`config.mk`:
```
export PLATFORM = ihp-sg13g2
export DESIGN_NAME = ram_stream_reader
export DESIGN_NICKNAME = d
export VERILOG_FILES = /design/src/rtl/ram_stream_reader_pkg.sv /design/src/rtl/ram_stream_reader_fifo.sv /design/src/rtl/ram_stream_reader.sv
export SDC_FILE = /design/constraint.sdc
export NUM_CORES = 1
export LEC_CHECK = 0
export ABC_CLOCK_PERIOD_IN_PS = 1650
export BUFFER_PORTS_ARGS = -buffer_cell sg13g2_buf_2
export CAP_MARGIN = 20
export CORE_ASPECT_RATIO = 0.6
export CORE_UTILIZATION = 45
export DETAILED_ROUTE_END_ITERATION = 8
export PLACE_DENSITY = 0.82
export REMOVE_ABC_BUFFERS = 1
export SETUP_SLACK_MARGIN = 0.4
export SLEW_MARGIN = 10
export SYNTH_ARGS = -nofsm -noshare
export SYNTH_HDL_FRONTEND = slang
export SYNTH_SLANG_ARGS = --single-unit
```
`constraint.sdc`:
```
create_clock -name clk -period 1.65 [get_ports clk]
set_input_delay 0.33 -clock clk [delete_from_list [all_inputs] [get_ports clk]]
set_output_delay 0.33 -clock clk [all_outputs]
set_load 0.01 [all_outputs]
```
`src/rtl/ram_stream_reader_pkg.sv`:
```
`default_nettype none
// ============================================================================
// Module   : ram_stream_reader_pkg
// Brief    : Shared FSM encoding and FIFO sizing for the RAM stream reader.
// Revision : 1.0 - initial release
// ============================================================================
package ram_stream_reader_pkg;

    localparam logic [1:0] ST_IDLE  = 2'd0;
    localparam logic [1:0] ST_RUN   = 2'd1;
    localparam logic [1:0] ST_DRAIN = 2'd2;

    localparam int FIFO_DEPTH = 2;
    localparam int FIFO_CNT_W = $clog2(FIFO_DEPTH + 1);
    localparam int OCC_W      = FIFO_CNT_W + 1;

endpackage
`default_nettype wire

```
`src/rtl/ram_stream_reader_fifo.sv`:
```
`default_nettype none
// ============================================================================
// Module   : stream_fifo2
// Brief    : Registered 2-entry FIFO; simultaneous push and pop allowed.
// Revision : 1.0 - initial release
// ============================================================================
module stream_fifo2
    import ram_stream_reader_pkg::*;
#(
    parameter int WIDTH = 65
) (
    input  logic                  clk,
    input  logic                  rstn,
    input  logic                  push,
    input  logic [WIDTH-1:0]      push_data,
    input  logic                  pop,
    output logic [FIFO_CNT_W-1:0] count,
    output logic [WIDTH-1:0]      head
);

    logic [WIDTH-1:0]      head_q, head_d;
    logic [WIDTH-1:0]      tail_q, tail_d;
    logic [FIFO_CNT_W-1:0] count_q, count_d;
    logic                  do_pop;
    logic                  do_push;

    assign do_pop  = pop && (count_q != '0);
    assign do_push = push && ((count_q != FIFO_CNT_W'(FIFO_DEPTH)) || do_pop);

    always_comb begin
        head_d  = head_q;
        tail_d  = tail_q;
        count_d = count_q;
        if (do_pop) begin
            head_d  = tail_q;
            count_d = count_q - FIFO_CNT_W'(1);
        end
        // A push lands in whichever slot is the first free one after the pop.
        if (do_push) begin
            if (count_d == '0) begin
                head_d = push_data;
            end else begin
                tail_d = push_data;
            end
            count_d = count_d + FIFO_CNT_W'(1);
        end
    end

    always_ff @(posedge clk or negedge rstn) begin
        if (!rstn) begin
            head_q  <= '0;
            tail_q  <= '0;
            count_q <= '0;
        end else begin
            head_q  <= head_d;
            tail_q  <= tail_d;
            count_q <= count_d;
        end
    end

    assign count = count_q;
    assign head  = head_q;

endmodule
`default_nettype wire

```
`src/rtl/ram_stream_reader.sv`:
```
`default_nettype none
// ============================================================================
// Module   : ram_stream_reader
// Brief    : Streams a burst of words from a registered-read RAM to a
//            valid/ready consumer through a 2-entry credit-limited FIFO.
// Revision : 1.0 - initial release
// ============================================================================
module ram_stream_reader
    import ram_stream_reader_pkg::*;
#(
    parameter int ADDR_WIDTH = 12,
    parameter int DATA_WIDTH = 64
) (
    input  logic                  clk,
    input  logic                  rstn,
    input  logic                  start,
    input  logic [ADDR_WIDTH-1:0] base_addr,
    input  logic [ADDR_WIDTH:0]   length,
    output logic                  ram_port_en,
    output logic [ADDR_WIDTH-1:0] ram_addr,
    input  logic [DATA_WIDTH-1:0] ram_dout,
    output logic                  out_valid,
    input  logic                  out_ready,
    output logic [DATA_WIDTH-1:0] out_data,
    output logic                  out_last,
    output logic                  busy,
    output logic                  done
);

    localparam int LEN_W = ADDR_WIDTH + 1;

    logic [1:0]            state_q, state_d;
    logic [ADDR_WIDTH-1:0] addr_q;
    logic [ADDR_WIDTH-1:0] next_addr_q, next_addr_d;
    logic [LEN_W-1:0]      remaining_q, remaining_d;
    logic                  inflight_q, inflight_last_q;
    logic                  done_q, done_d;

    logic                  issue;
    logic                  issue_last;
    logic [ADDR_WIDTH-1:0] issue_addr;
    logic                  pop;
    logic [OCC_W-1:0]      occupancy;
    logic [FIFO_CNT_W-1:0] fifo_count;
    logic [DATA_WIDTH:0]   fifo_head;

    assign pop = out_valid && out_ready;
    // Slots that will be claimed once everything already requested has landed.
    assign occupancy = OCC_W'(fifo_count) + OCC_W'(inflight_q) - OCC_W'(pop);

    always_comb begin
        state_d     = state_q;
        next_addr_d = next_addr_q;
        remaining_d = remaining_q;
        done_d      = 1'b0;
        issue       = 1'b0;
        issue_last  = 1'b0;
        issue_addr  = next_addr_q;
        case (state_q)
            ST_IDLE: begin
                if (start) begin
                    if (length == '0) begin
                        done_d = 1'b1;
                    end else begin
                        issue       = 1'b1;
                        issue_addr  = base_addr;
                        issue_last  = (length == LEN_W'(1));
                        remaining_d = length - LEN_W'(1);
                        state_d     = ST_RUN;
                    end
                end
            end
            ST_RUN: begin
                if (remaining_q == '0) begin
                    state_d = ST_DRAIN;
                end else if (occupancy < OCC_W'(FIFO_DEPTH)) begin
                    issue       = 1'b1;
                    issue_last  = (remaining_q == LEN_W'(1));
                    remaining_d = remaining_q - LEN_W'(1);
                    if (issue_last) begin
                        state_d = ST_DRAIN;
                    end
                end
            end
            ST_DRAIN: begin
                if (pop && out_last) begin
                    state_d = ST_IDLE;
                    done_d  = 1'b1;
                end
            end
            default: state_d = ST_IDLE;
        endcase
        if (issue) begin
            next_addr_d = issue_addr + ADDR_WIDTH'(1);
        end
    end

    always_ff @(posedge clk or negedge rstn) begin
        if (!rstn) begin
            state_q         <= ST_IDLE;
            addr_q          <= '0;
            next_addr_q     <= '0;
            remaining_q     <= '0;
            inflight_q      <= 1'b0;
            inflight_last_q <= 1'b0;
            done_q          <= 1'b0;
        end else begin
            state_q         <= state_d;
            addr_q          <= ram_addr;
            next_addr_q     <= next_addr_d;
            remaining_q     <= remaining_d;
            inflight_q      <= issue;
            inflight_last_q <= issue_last;
            done_q          <= done_d;
        end
    end

    stream_fifo2 #(
        .WIDTH (DATA_WIDTH + 1)
    ) u_fifo (
        .clk       (clk),
        .rstn      (rstn),
        .push      (inflight_q),
        .push_data ({inflight_last_q, ram_dout}),
        .pop       (pop),
        .count     (fifo_count),
        .head      (fifo_head)
    );

    assign ram_port_en = 1'b0;
    assign ram_addr    = issue ? issue_addr : addr_q;
    assign out_valid   = (fifo_count != '0);
    assign out_data    = fifo_head[DATA_WIDTH-1:0];
    assign out_last    = out_valid && fifo_head[DATA_WIDTH];
    assign busy        = (state_q != ST_IDLE);
    assign done        = done_q;

endmodule
`default_nettype wire

```
---- Word level (Yosys, flattened, before mapping) ----
Index checks and enable logic that the tools add are counted.
storage, ports and cells
  flip-flop bits (word level) ............. 174
  word-level logic and storage cells ...... 82
  input port bits ......................... 93
  output and inout port bits .............. 81
cells by class
  equality and inequality tests ........... 12
  reduce and logical (&&, ||, !) cells .... 16
  bitwise logic cells ..................... 1
  $add $sub $neg .......................... 7
  multiplexer cells ....................... 35
  $lt $le $gt $ge ......................... 1
operators by type and width
  kind                                                                          count
  65-bit 2-to-1 mux                                                             3
  13-bit 2-to-1 mux                                                             4
  12-bit 2-to-1 mux                                                             4
  13-bit by 1-bit equality test with 1-bit output, second input constant        2
  13-bit zero test                                                              2
  13-bit case mux with 2 select lines                                           1
  13-bit by 1-bit subtractor with 13-bit output, second input constant          2
  2-bit 2-to-1 mux                                                              8
  12-bit by 1-bit adder with 12-bit output, second input constant               1
  2-bit inequality test, second input constant                                  6
  1-bit 2-to-1 mux                                                              11
  5-bit AND reduction                                                           2
  3-bit inequality test, second input constant                                  2
  1-bit case mux with 2 select lines                                            3
  2-bit case mux with 3 select lines                                            1
  2-bit nonzero test                                                            3
  1-bit logical AND                                                             5
  2-bit zero test                                                               2
  2-bit by 1-bit adder with 3-bit output                                        1
  3-bit by 2-bit less-than comparator with 1-bit output, second input constant  1
  3-bit by 1-bit subtractor with 3-bit output                                   1
  2-bit by 1-bit adder with 2-bit output, second input constant                 1
  2-bit by 1-bit equality test with 1-bit output, second input constant         1
  2-bit equality test, second input constant                                    1
  other kinds (4)                                                               4

---- Depth between registers and ports, before layout ----
Gate-level depths: netlist (run 1).
  depth after elaboration ................. 8
  mapped depth ............................ 10
  depth with buffers taken out ............ 7

---- By module ----
From an unflattened synthesis (run 1), not the netlist that was laid out.
unflattened totals
  cell total of the unflattened synthesis .. 687
  area total of the unflattened synthesis .. 16158.7 um2
modules (own cells, without submodules)
  module             cells each  seq. area each (um2)  instances  area an instance (um2)
  stream_fifo2       367         6466.5                1          10969.9
  ram_stream_reader  320         2057.5                1          5188.8

---- Worst setup path after synthesis (run 1) ----
Ideal clock, no wire load.
  kind .................................... input-to-output
  start point ............................. input port length[0]
  end point ............................... output port ram_addr[10]
  stages .................................. 7
  required time ........................... 1.320 ns
  arrival ................................. 1.295 ns
  setup slack ............................. 0.025 ns
  buffers on the path ..................... 3
  cells stage by stage .................... buf_8 nor4_2 and2_1 a21o_1 buf_8 buf_2 mux2_1
between the ends
  word-level cells in the longest chain between the ends .. 5
  elaborated cells on any way between the ends .. 8
  classes of those cells .................. 7 x mux; 1 x reduce/logical
RTL lines
  what                                                                     line                      RTL
  from (decl)                                                              ram_stream_reader.sv:18   input logic [ADDR_WIDTH:0] length,
  13-bit zero test (*)                                                     ram_stream_reader.sv:62   if (length == '0) begin
  1-bit 2-to-1 mux or 12-bit 2-to-1 mux (tied branches)                    ram_stream_reader.sv:62
  1-bit 2-to-1 mux or 12-bit 2-to-1 mux (tied branches)                    ram_stream_reader.sv:61   if (start) begin
  1-bit case mux with 2 select lines or 12-bit 2-to-1 mux (tied branches)  ram_stream_reader.sv:59   case (state_q)
  12-bit 2-to-1 mux (*)                                                    ram_stream_reader.sv:131  assign ram_addr = issue ? issue_addr : addr_q;
  to (decl)                                                                ram_stream_reader.sv:20   output logic [ADDR_WIDTH-1:0] ram_addr,
Mark *: on every way between the ends. The rest lies on a longest branch, timed or not.

---- Worst setup path in the final report (run 1) ----
  start point ............................. register remaining_q[7]
  end point ............................... register state_q[1]
between the ends
  word-level cells in the longest chain between the ends .. 3
  elaborated cells on any way between the ends .. 7
  classes of those cells .................. 3 x eq/ne; 2 x mux; 2 x reduce/logical
RTL lines
  what                                                                                 line                                              RTL
  from (decl)                                                                          ram_stream_reader.sv:35                           logic [LEN_W-1:0] remaining_q, remaining_d;
  from (signal assigned)                                                               ram_stream_reader.sv:111                          remaining_q <= remaining_d;
  13-bit by 1-bit equality test with 1-bit output or 13-bit zero test (tied branches)  ram_stream_reader.sv:78, ram_stream_reader.sv:74
  3-bit inequality test (no line) or 2-bit 2-to-1 mux (tied branches)                  n/a
  5-bit AND reduction (no line) or 2-bit case mux with 3 select lines (tied branches)  n/a
  to (signal assigned)                                                                 ram_stream_reader.sv:108                          state_q <= state_d;
  to (decl)                                                                            ram_stream_reader.sv:32                           logic [1:0] state_q, state_d;
Parallel ways exist; a longest one is shown, timed or not.
A chain may end at the register's enable or synchronous reset.

==> results.md, run 1 <==
- Status: complete, but fails checks
- Failing checks: max-fanout violations, negative setup slack
- Die W: 276 µm
- Slew @ Worst Pin: 0.288 ns
- Aggregate global-route resource usage: 8.77%
- Area of the multi-input gates: 0.00620 mm²
- Most frequent CP cell: buf_1
- CTS tree: built
- RSZ-0062 raised after global routing: yes
- Final setup margin: -0.539 ns
- Mux share of post-synthesis cell area: 9.59%
- Hold_sp: ram_dout[54]
- # setup viols final: 29
- Delay-heaviest family, CP: buffers and inverters
- Clk Latency, worst-skew pair: 0.38 ns
- Setup Skew: 0.0108 ns
- First-iteration detailed-routing DRC count: 374
- Pre-antenna DRT Iters: 5
- DRC: 0
- Hold EP: u_fifo.head[54]
- Initial Util: 46.7%
- LEAKAGE: 998 nW
- CP peak stage delay: 0.19 ns
- WP data required: 1.90 ns
- CTS root buf: buf_8
- Initial antenna violation count: 0
- Placement Setup Slack: -0.0399 ns
- Die ar.: 0.0496 mm²
- Core area: 0.0336 mm²
- Synth top area share: 54.3%
- R2R Setup Slk: -0.54 ns
- R2R depth: 23
- Fraction of synthesized cell area in xor and xnor cells: 2.68%
- Yosys top cell by area: dfrbpq_1
- Ranking of synthesized cells by area: dfrbpq_1 54%, mux2_1 9.6%, a21oi_1 9.1%
- Register cell area after layout: 0.00854 mm²
- Compound-Gate Fraction of Synth Area: 11.9%
- Worst slew margin: 88.5%
- Worst Hold Class: in -> reg
- Mapped Area: 0.0157 mm²
- Hold depth: 3
- Main combinational cell family by area after synthesis: simple AND/OR/NAND/NOR gates
- Final Cycle Share: 133%
- Sequential area share after synthesis: 54.3%
- CTS H-tree depth: 5
- Vias in the first global route: 7,550
- Max_cap viols: 0
- Simple-gate area share of the yosys netlist: 14.3%
- Syn_area_per_cell: 17.6 µm²
- Synth-to-layout area growth: 31.0%
- Final core occ: 61.2%
- Fillcell total: 1,613
- Slowest-stage cell, CP: dfrbpq_2
- Worst Path Max Fanout: 2
- Final WL: 34,800 µm
- Most common cell after layout, fill and taps aside: buf_2
- Row cnt: 37
- Post-synthesis register bit count: 174
- CP bufs+invs: 19
- PwrDens: 515 mW/mm²
- Cts bufs inserted: 49
- Crit path capture type: register
- Gate Count Post-Synth: 893
- Worst-path clk slew: 0.03 ns
- Routed vias/inst: 6.01
- Max clock buf depth: 3
- Min Tclk post-route: 2.19 ns
- Total global routing overflow: 0
- Final HPWL DP: 25,200 µm
- Kind of critical path: reg -> reg
- CP arrival: 2.44 ns
- Io pins: 174
- Hold Vio Cnt, Final: 0
- Global-route wire length before repair: 50,700 µm
- Fmax achieved: 457 MHz
- Nets: 1,292
- Pins Over Slew Limit: 0
- Via count: 7,284
- Ant. Diodes: 0
- Clk sinks: 174
- R2R Path End: state_q[1]
- Maximum VDD drop: 0.00730 V
- WL/cell: 28.7 µm
- CP startpoint kind: register
- N_taps: 0
- Hold_buf cts: 0
- Synth cell types: 31
- Max-fanout violation count: 1
- Gpl congestion: 0.523
- Critical Path, Cell by Cell: nor4_2 > buf_1 > buf_1 > buf_1 > buf_1 > buf_1 > buf_1 > buf_1 > buf_1 > buf_1 > buf_1 > buf_1 > buf_1 > buf_1 > buf_1 > buf_1 > buf_1 > buf_1 > buf_1 > nand4_1 > buf_4 > a21oi_2 > a21o_1
- Cells after DPL: 1,097
- Ys flop type: dfrbpq_1
- Most frequent cells in the layout: 195 x buf_2, 165 x dfrbpq_1, 153 x a21oi_1
- Antenna-violating nets left: 0
- PortBufs: 172
- Largest net degree at the start of global routing: 17
- Share of layout cells above drive strength 1: 28.3%
- Finished Layout Cells: 1,211
- Reg-to-Reg Start: remaining_q[7]
- Vert. Die Dim: 180 µm
- Syn. warnings: 1
==> layout make-up <==
type | instances | share of cell area, %
flip-flops and latches | 174 | 41.5
multi-input cells | 577 | 30.1
repair buffers | 382 | 20.2
clock buffers | 49 | 7.31
inverters | 14 | 0.432
clock inverters | 14 | 0.371
tie cells | 1 | 0.0353
==> cell usage after synthesis, types with 5 or more instances <==
library cell,count
a21o_1,6
a21oi_1,158
and2_1,75
buf_1,109
buf_2,12
buf_8,6
dfrbpq_1,174
inv_1,13
mux2_1,83
nand2_1,24
nand2b_1,7
nand3_1,6
nand4_1,11
nor2_1,101
nor3_1,12
nor4_1,7
o21ai_1,35
or2_1,5
xnor2_1,23
xor2_1,6
==> cell families after synthesis <==
group | count (synthesis)
AO/OA/AOI/OAI | 203
XOR/XNOR | 29
buffers and inverters | 141
flip-flops | 174
multiplexers | 83
other | 1
AND/OR/NAND/NOR | 262
==> sequential cells by signal, indices dropped and copies added, names as in the netlist <==
| signal | count |
|---|---|
| inflight_last_q | 1 |
| u_fifo.head | 65 |
| addr_q | 12 |
| done | 1 |
| u_fifo.count | 2 |
| remaining_q | 13 |
| state_q | 2 |
| inflight_q | 1 |
| next_addr_q | 12 |
| u_fifo.tail_q | 65 |
==> per-layer routing <==
| metal | track usage [%] | routed length (µm) | share of wire, % |
|---|---|---|---|
| Metal2 | 20.7 | 18000 | 52 |
| Metal3 | 14.9 | 15600 | 45 |
| Metal4 | 0.163 | 1210 | 3.5 |
| Metal5 | 0 | 19 | 0.055 |
==> repair_timing <==
action | in CTS | in global routing
pin swaps | 11 | 25
setup endpoints to repair | 66 | 115
gates cloned | 0 | 0
resized for setup | 45 | 81
setup buffers | 29 | 22
==> where the power goes <==
part / switching [W] / total [W] / internal (W)
clock network: 0.00140 / 0.00430 / 0.00290
logic: 0.000254 / 0.000470 / 0.000215
registers: 0.0000275 / 0.00583 / 0.00580
==> stage by stage <==
step	total power [W]	setup TNS [ns]	cell area (µm²)	hold slack [ns]
after detailed placement	0.00632	-0.168	17600	0.298
after global placement	0.00631	0	17600	0.287
after global routing	0.0109	-14.47	20600	0.0961
final	0.0106	-11.99	20600	0.140
after CTS	0.0106	-4.10	19600	0.119
after floorplan	0.00601	-145.07	14700	0.266
==> worst reg2reg max path, delay by kind of cell, from the launching register on <==
family          cells  stage delay, ns
compound gates      2            0.21
buf+inv            19            1.38
flops               1            0.19
simple gates        2            0.29
==> how the worst max path moves through the flow <==
stage / from / end / slack (ns) / cells after the start
after detailed placement: length[3] / ram_addr[11] / -0.04 / 7
after global placement: out_ready / ram_addr[2] / 0.007 / 10
final: remaining_q[7] / state_q[1] / -0.54 / 23
after global routing: remaining_q[7] / state_q[1] / -0.63 / 23
after CTS: remaining_q[8] / ram_addr[11] / -0.31 / 9
after floorplan: out_ready / u_fifo.tail_q[0] / -1.67 / 3
No activity file was read; power rests on OpenSTA's default activity.
==> run 2: changes to the inputs <==
- MAX_ROUTING_LAYER: not set -> Metal4
==> run 2 against run 1 <==
Compared with the run above:
- the flow still finishes with violations (max-fanout violations, negative setup slack)
- wire length up 4.6%
- critical path type unchanged
- largest cell class unchanged
- total power up 1.0%
- clock power about the same
==> results.md, run 2 (synthesis gave the netlist of run 1 again) <==
- WP data required: 1.90 ns
- DRC: 0
- PortBufs: 172
- Most common cell after layout, fill and taps aside: buf_2
- Routed vias/inst: 6.06
- Status: complete, but fails checks
- Antenna-violating nets left: 0
- Worst-path clk slew: 0.03 ns
- WL/cell: 29.8 µm
- Placement Setup Slack: -0.0399 ns
- Hold_buf cts: 0
- Clk sinks: 174
- Final setup margin: -0.545 ns
- Io pins: 174
- Worst slew margin: 87.0%
- Hold Slack: 0.148 ns
- Fillcell total: 1,497
- Min Tclk post-route: 2.19 ns
- Die ar.: 0.0496 mm²
- RSZ-0062 raised after global routing: yes
- Final Cycle Share: 133%
- CP arrival: 2.44 ns
- Crit path capture type: register
- Max clock buf depth: 3
- Worst Path Max Fanout: 2
- Synth-to-layout area growth: 40.3%
- Cts bufs inserted: 49
- # setup viols final: 29
- LEAKAGE: 950 nW
- Global-route wire length before repair: 50,900 µm
- CTS root buf: buf_8
- Flop pwr share: 54.4%
- Net Sw Power: 0.00172 W
- Max-fanout violation count: 1
- Hold Vio Cnt, Final: 0
- Total global routing overflow: 0
- Initial antenna violation count: 0
- Ant. Diodes: 0
- Initial Util: 46.7%
- CTS tree: built
- Die W: 276 µm
- Final HPWL DP: 25,200 µm
- P_int: 0.00898 W
- Gpl congestion: 0.651
- Final WL: 36,400 µm
- Maximum VDD drop: 0.00573 V
- Failing checks: max-fanout violations, negative setup slack
- PwrDens: 486 mW/mm²
- Clk Latency, worst-skew pair: 0.37 ns
- N_taps: 0
- Clock group share of total power: 40.2%
- Share of layout cells above drive strength 1: 39.8%
- Slew @ Worst Pin: 0.327 ns
- Pins Over Slew Limit: 0
- Via count: 7,393
- CP startpoint kind: register
- Worst Hold Class: in -> reg
- Comb pwr share: 5.4%
- Aggregate global-route resource usage: 12.2%
- Most frequent cells in the layout: 195 x buf_2, 165 x dfrbpq_1, 116 x a21oi_2, 116 x buf_1, 89 x nor2_1
- Vert. Die Dim: 180 µm
- Max_cap viols: 0
- Vias in the first global route: 7,593
- Core area: 0.0336 mm²
- Fmax achieved: 456 MHz
- Switching portion of total power: 16.1%
- Row cnt: 37
- Pre-antenna DRT Iters: 5
- CTS H-tree depth: 5
- Setup Skew: 0.00475 ns
- Nets: 1,301
- Largest net degree at the start of global routing: 17
- Kind of critical path: reg -> reg
- First-iteration detailed-routing DRC count: 410
## run 2: worst max-delay path, cell delays in order (launching register included)
cell,delay (ns)
dfrbpq_2,0.19
nor4_2,0.18
buf_1,0.12
buf_1,0.07
buf_1,0.07
buf_1,0.07
buf_1,0.07
buf_1,0.06
buf_1,0.08
buf_1,0.08
buf_1,0.07
buf_1,0.07
buf_1,0.06
buf_1,0.07
buf_1,0.07
buf_1,0.07
buf_1,0.06
buf_1,0.06
buf_1,0.06
buf_1,0.06
nand4_1,0.11
buf_4,0.12
a21oi_2,0.08
a21o_1,0.13
## run 2: power groups by stage
stage | clock network [W] | logic (W) | registers [W]
global placement | 0 | 0.000435 | 0.00587
floorplan | 0 | 0.000122 | 0.00589
finish | 0.00430 | 0.000577 | 0.00583
CTS | 0.00435 | 0.000453 | 0.00583
detailed placement | 0 | 0.000443 | 0.00587
global route | 0.00454 | 0.000623 | 0.00583
## run 2: worst paths after layout
kind | startpoint | to | slack (ns) | depth (start not counted)
worst max-delay path | remaining_q[7] | state_q[1] | -0.54 | 23
max in group asynchronous | rstn | u_fifo.head[11] | 0.95 | 3
worst min register to register | u_fifo.count[0] | u_fifo.count[0] | 0.32 | 1
worst min-delay path | ram_dout[18] | u_fifo.head[18] | 0.15 | 3
worst max register to register | remaining_q[7] | state_q[1] | -0.54 | 23
min in group asynchronous | rstn | u_fifo.head[25] | 0.31 | 2
## run 2: layout make-up
type / instances / area (µm²) / share of cell area (%)
Clock buffer: 49 / 1500 / 6.83
Clock inverter: 14 / 76.2 / 0.346
Inverter: 14 / 88.9 / 0.404
Multi-Input combinational cell: 577 / 6830 / 31.0
Sequential cell: 174 / 8540 / 38.8
Tie cell: 1 / 7.26 / 0.0330
Timing Repair Buffer: 391 / 4980 / 22.6
## run 2: repair_timing
item	4_1_cts	5_1_grt
gates resized for setup	45	275
setup buffers	29	31
hold endpoints to repair	0	0
endpoints found under the setup margin	66	135
pin swaps	11	140
## run 2: layer usage
metal	global-route usage, %	up-vias	wire length [µm]
Metal4	0.190	0	1320
Metal1	-	3747	-
Metal5	-	-	0
Metal2	20.7	3433	19100
Metal3	14.9	213	15900
## run 2: through the flow
step | total power, W | setup TNS (ns) | instances | util (%) | instance area [µm²]
final | 0.0107 | -11.01 | 1220 | 65.5 | 22000
after global routing | 0.0110 | -13.93 | 1220 | 65.5 | 22000
after CTS | 0.0106 | -4.10 | 1189 | 58.3 | 19600
after detailed placement | 0.00632 | -0.168 | 1097 | 52.3 | 17600
after global placement | 0.00631 | 0 | 1097 | 52.3 | 17600
after floorplan | 0.00601 | -145.07 | 766 | - | 14700
==> run 3: changes to the inputs <==
- CTS_BUF_LIST: not set -> sg13g2_buf_2 sg13g2_buf_4 sg13g2_buf_8
==> run 3 against run 2 <==
Compared with the run above:
- the run still ends with max-fanout violations, negative setup slack unresolved
- setup slack improved by 0.25 ns
- clock power decreased by 19%
- flip-flop and latch count unchanged
- critical path depth decreased by 2
- combinational power decreased by 22%
- highest routed layer unchanged
- largest cell class unchanged
- final area decreased by 11%
- critical path type unchanged
- clock-buffer cell count unchanged
- utilization decreased by 7.4 points
- global-route usage decreased by 0.15 points
==> results.md, run 3 (synthesis gave the netlist of run 1 again) <==
- Status: complete, but fails checks
- Failing checks: max-fanout violations, negative setup slack
- # setup viols final: 15
- Largest net degree at the start of global routing: 17
- Flop pwr share: 59.8%
- Io pins: 174
- Vert. Die Dim: 180 µm
- Max-fanout violation count: 1
- First-iteration detailed-routing DRC count: 342
- Global-route wire length before repair: 50,400 µm
- Most common cell after layout, fill and taps aside: buf_2
- CP startpoint kind: register
- Reg-to-Reg Start: remaining_q[7]
- Slowest-stage cell, CP: dfrbpq_2
- Worst Path Max Fanout: 2
- Clk Latency, worst-skew pair: 0.30 ns
- Die ar.: 0.0496 mm²
- Instance area at placement: 0.0176 mm²
- Hold EP: u_fifo.head[40]
- Clk sinks: 174
- Worst Hold Class: in -> reg
- Aggregate global-route resource usage: 12.1%
- Synth-to-layout area growth: 24.3%
- Worst-path clk slew: 0.03 ns
- Cts bufs inserted: 49
- Worst slew margin: 87.9%
- CP peak stage delay: 0.19 ns
- WP data required: 1.83 ns
- CTS root buf: buf_8
- Hold Vio Cnt, Final: 0
- Final setup margin: -0.291 ns
- Kind of critical path: reg -> reg
- Row cnt: 37
- Initial antenna violation count: 0
- WP depth: 21
- Delay-heaviest family, CP: buffers and inverters
- Setup Skew: 0.00604 ns
- Final WL: 33,300 µm
- Cells after DPL: 1,097
- Final Cycle Share: 118%
- WL/cell: 27.9 µm
- Max_cap viols: 0
- Finished Layout Cells: 1,194
- Ant. Diodes: 0
- Final Power: 0.00974 W
- PwrDens: 499 mW/mm²
- Design Area, Final: 0.0195 mm²
- Hold depth: 3
- Most frequent cells in the layout: 210 x buf_2, 165 x dfrbpq_1, 153 x a21oi_1
- PortBufs: 172
- Via count: 7,109
- DRC: 0
- CTS tree: built
- CP arrival: 2.12 ns
- R2R Path End: state_q[1]
- Critical Path, Cell by Cell: nor4_2 > buf_1 > buf_1 > buf_1 > buf_1 > buf_1 > buf_1 > buf_1 > buf_1 > buf_1 > buf_1 > buf_1 > buf_1 > buf_1 > buf_1 > buf_1 > buf_1 > nand4_1 > buf_4 > a21oi_2 > a21o_1
- Fmax achieved: 515 MHz
- R2R depth: 21
- RSZ-0062 raised after global routing: yes
- Setup TNS: -3.28 ns
- CP bufs+invs: 17
- N_taps: 0
- Routed vias/inst: 5.95
- Comb pwr share: 4.6%
- Share of layout cells above drive strength 1: 27.2%
- CTS H-tree depth: 5
- Net Sw Power: 0.00154 W
- Total global routing overflow: 0
- LEAKAGE: 1030 nW
- Hold_sp: ram_dout[40]
- Final HPWL DP: 25,200 µm
- Max clock buf depth: 3
- Vias in the first global route: 7,544
- Slew @ Worst Pin: 0.303 ns
- R2R Setup Slk: -0.29 ns
- Clock group share of total power: 35.6%
- Initial Util: 46.7%
- Min Tclk post-route: 1.94 ns
- P_int: 0.00820 W
- Nets: 1,275
- Pre-antenna DRT Iters: 4
- Core area: 0.0336 mm²
- Maximum VDD drop: 0.00776 V
- Pins Over Slew Limit: 0
- Antenna-violating nets left: 0
- Die W: 276 µm
- Switching portion of total power: 15.8%
- Gpl congestion: 0.651
- Crit path capture type: register
- Most frequent CP cell: buf_1
## run 3: cell types whose count changed in the layout (fill, tap and decap cells not counted), moves of 3 or more
cell | previous run | this run
a21oi_1 | 42 | 153
a21oi_2 | 116 | 5
buf_16 | 43 | 2
buf_2 | 195 | 210
buf_1 | 116 | 127
nor2_1 | 89 | 97
nor2_2 | 12 | 4
buf_4 | 12 | 6
buf_8 | 74 | 69
nand2_1 | 18 | 21
nand2_2 | 6 | 3
## run 3: cell type report
class / count / area [µm²]
multi-input cells: 577 / 6180
repair buffers: 365 / 3480
clock buffers: 49 / 1160
clock inverters: 14 / 76.2
fillers: 1695 / 14100
tie cells: 1 / 7.26
flip-flops and latches: 174 / 8540
inverters: 14 / 88.9
## run 3: what timing repair did
action,CTS,global route
setup buffers,26,8
hold buffers,0,0
pin swaps,14,26
setup endpoints to repair,66,89
gates resized for setup,31,43
endpoints found under the hold margin,0,0
## run 3: worst max-delay path by stage
stage | endpoint | slack [ns] | start
3_5_place_dp | ram_addr[11] | -0.04 | length[3]
4_1_cts | ram_addr[11] | -0.24 | remaining_q[8]
6_report | state_q[1] | -0.29 | remaining_q[7]
5_1_grt | state_q[1] | -0.44 | remaining_q[11]
2_1_floorplan | u_fifo.tail_q[0] | -1.67 | out_ready
3_3_place_gp | ram_addr[2] | 0.007 | out_ready
## run 3: per-layer routing
metal   GRT usage (%)  vias up  wire length, µm
Metal5              -        -                0
Metal4          0.298        0              975
Metal3           14.8      156            15300
Metal2           20.3     3258            17000
Metal1              -     3695                -
## run 3: per-stage QoR
stage | hold slack, ns | util [%] | setup WS [ns]
2_1_floorplan | 0.266 | - | -1.67
3_3_place_gp | 0.287 | 52.3 | 0.00748
3_5_place_dp | 0.298 | 52.3 | -0.0399
4_1_cts | 0.191 | 57.1 | -0.240
5_1_grt | 0.189 | 58.0 | -0.439
6_report | 0.215 | 58.0 | -0.291
## run 3: power by group through the flow
stage	Sequential, W	Clock, W	Combinational, W
after floorplan	0.00589	0	0.000122
after global placement	0.00587	0	0.000435
after detailed placement	0.00587	0	0.000443
after CTS	0.00582	0.00351	0.000448
after global routing	0.00583	0.00370	0.000493
final	0.00583	0.00347	0.000449
## run 3: worst min-delay path: stages
cell and delay [ns]:
buf_2 0.06, nor2_1 0.06, a21oi_1 0.03
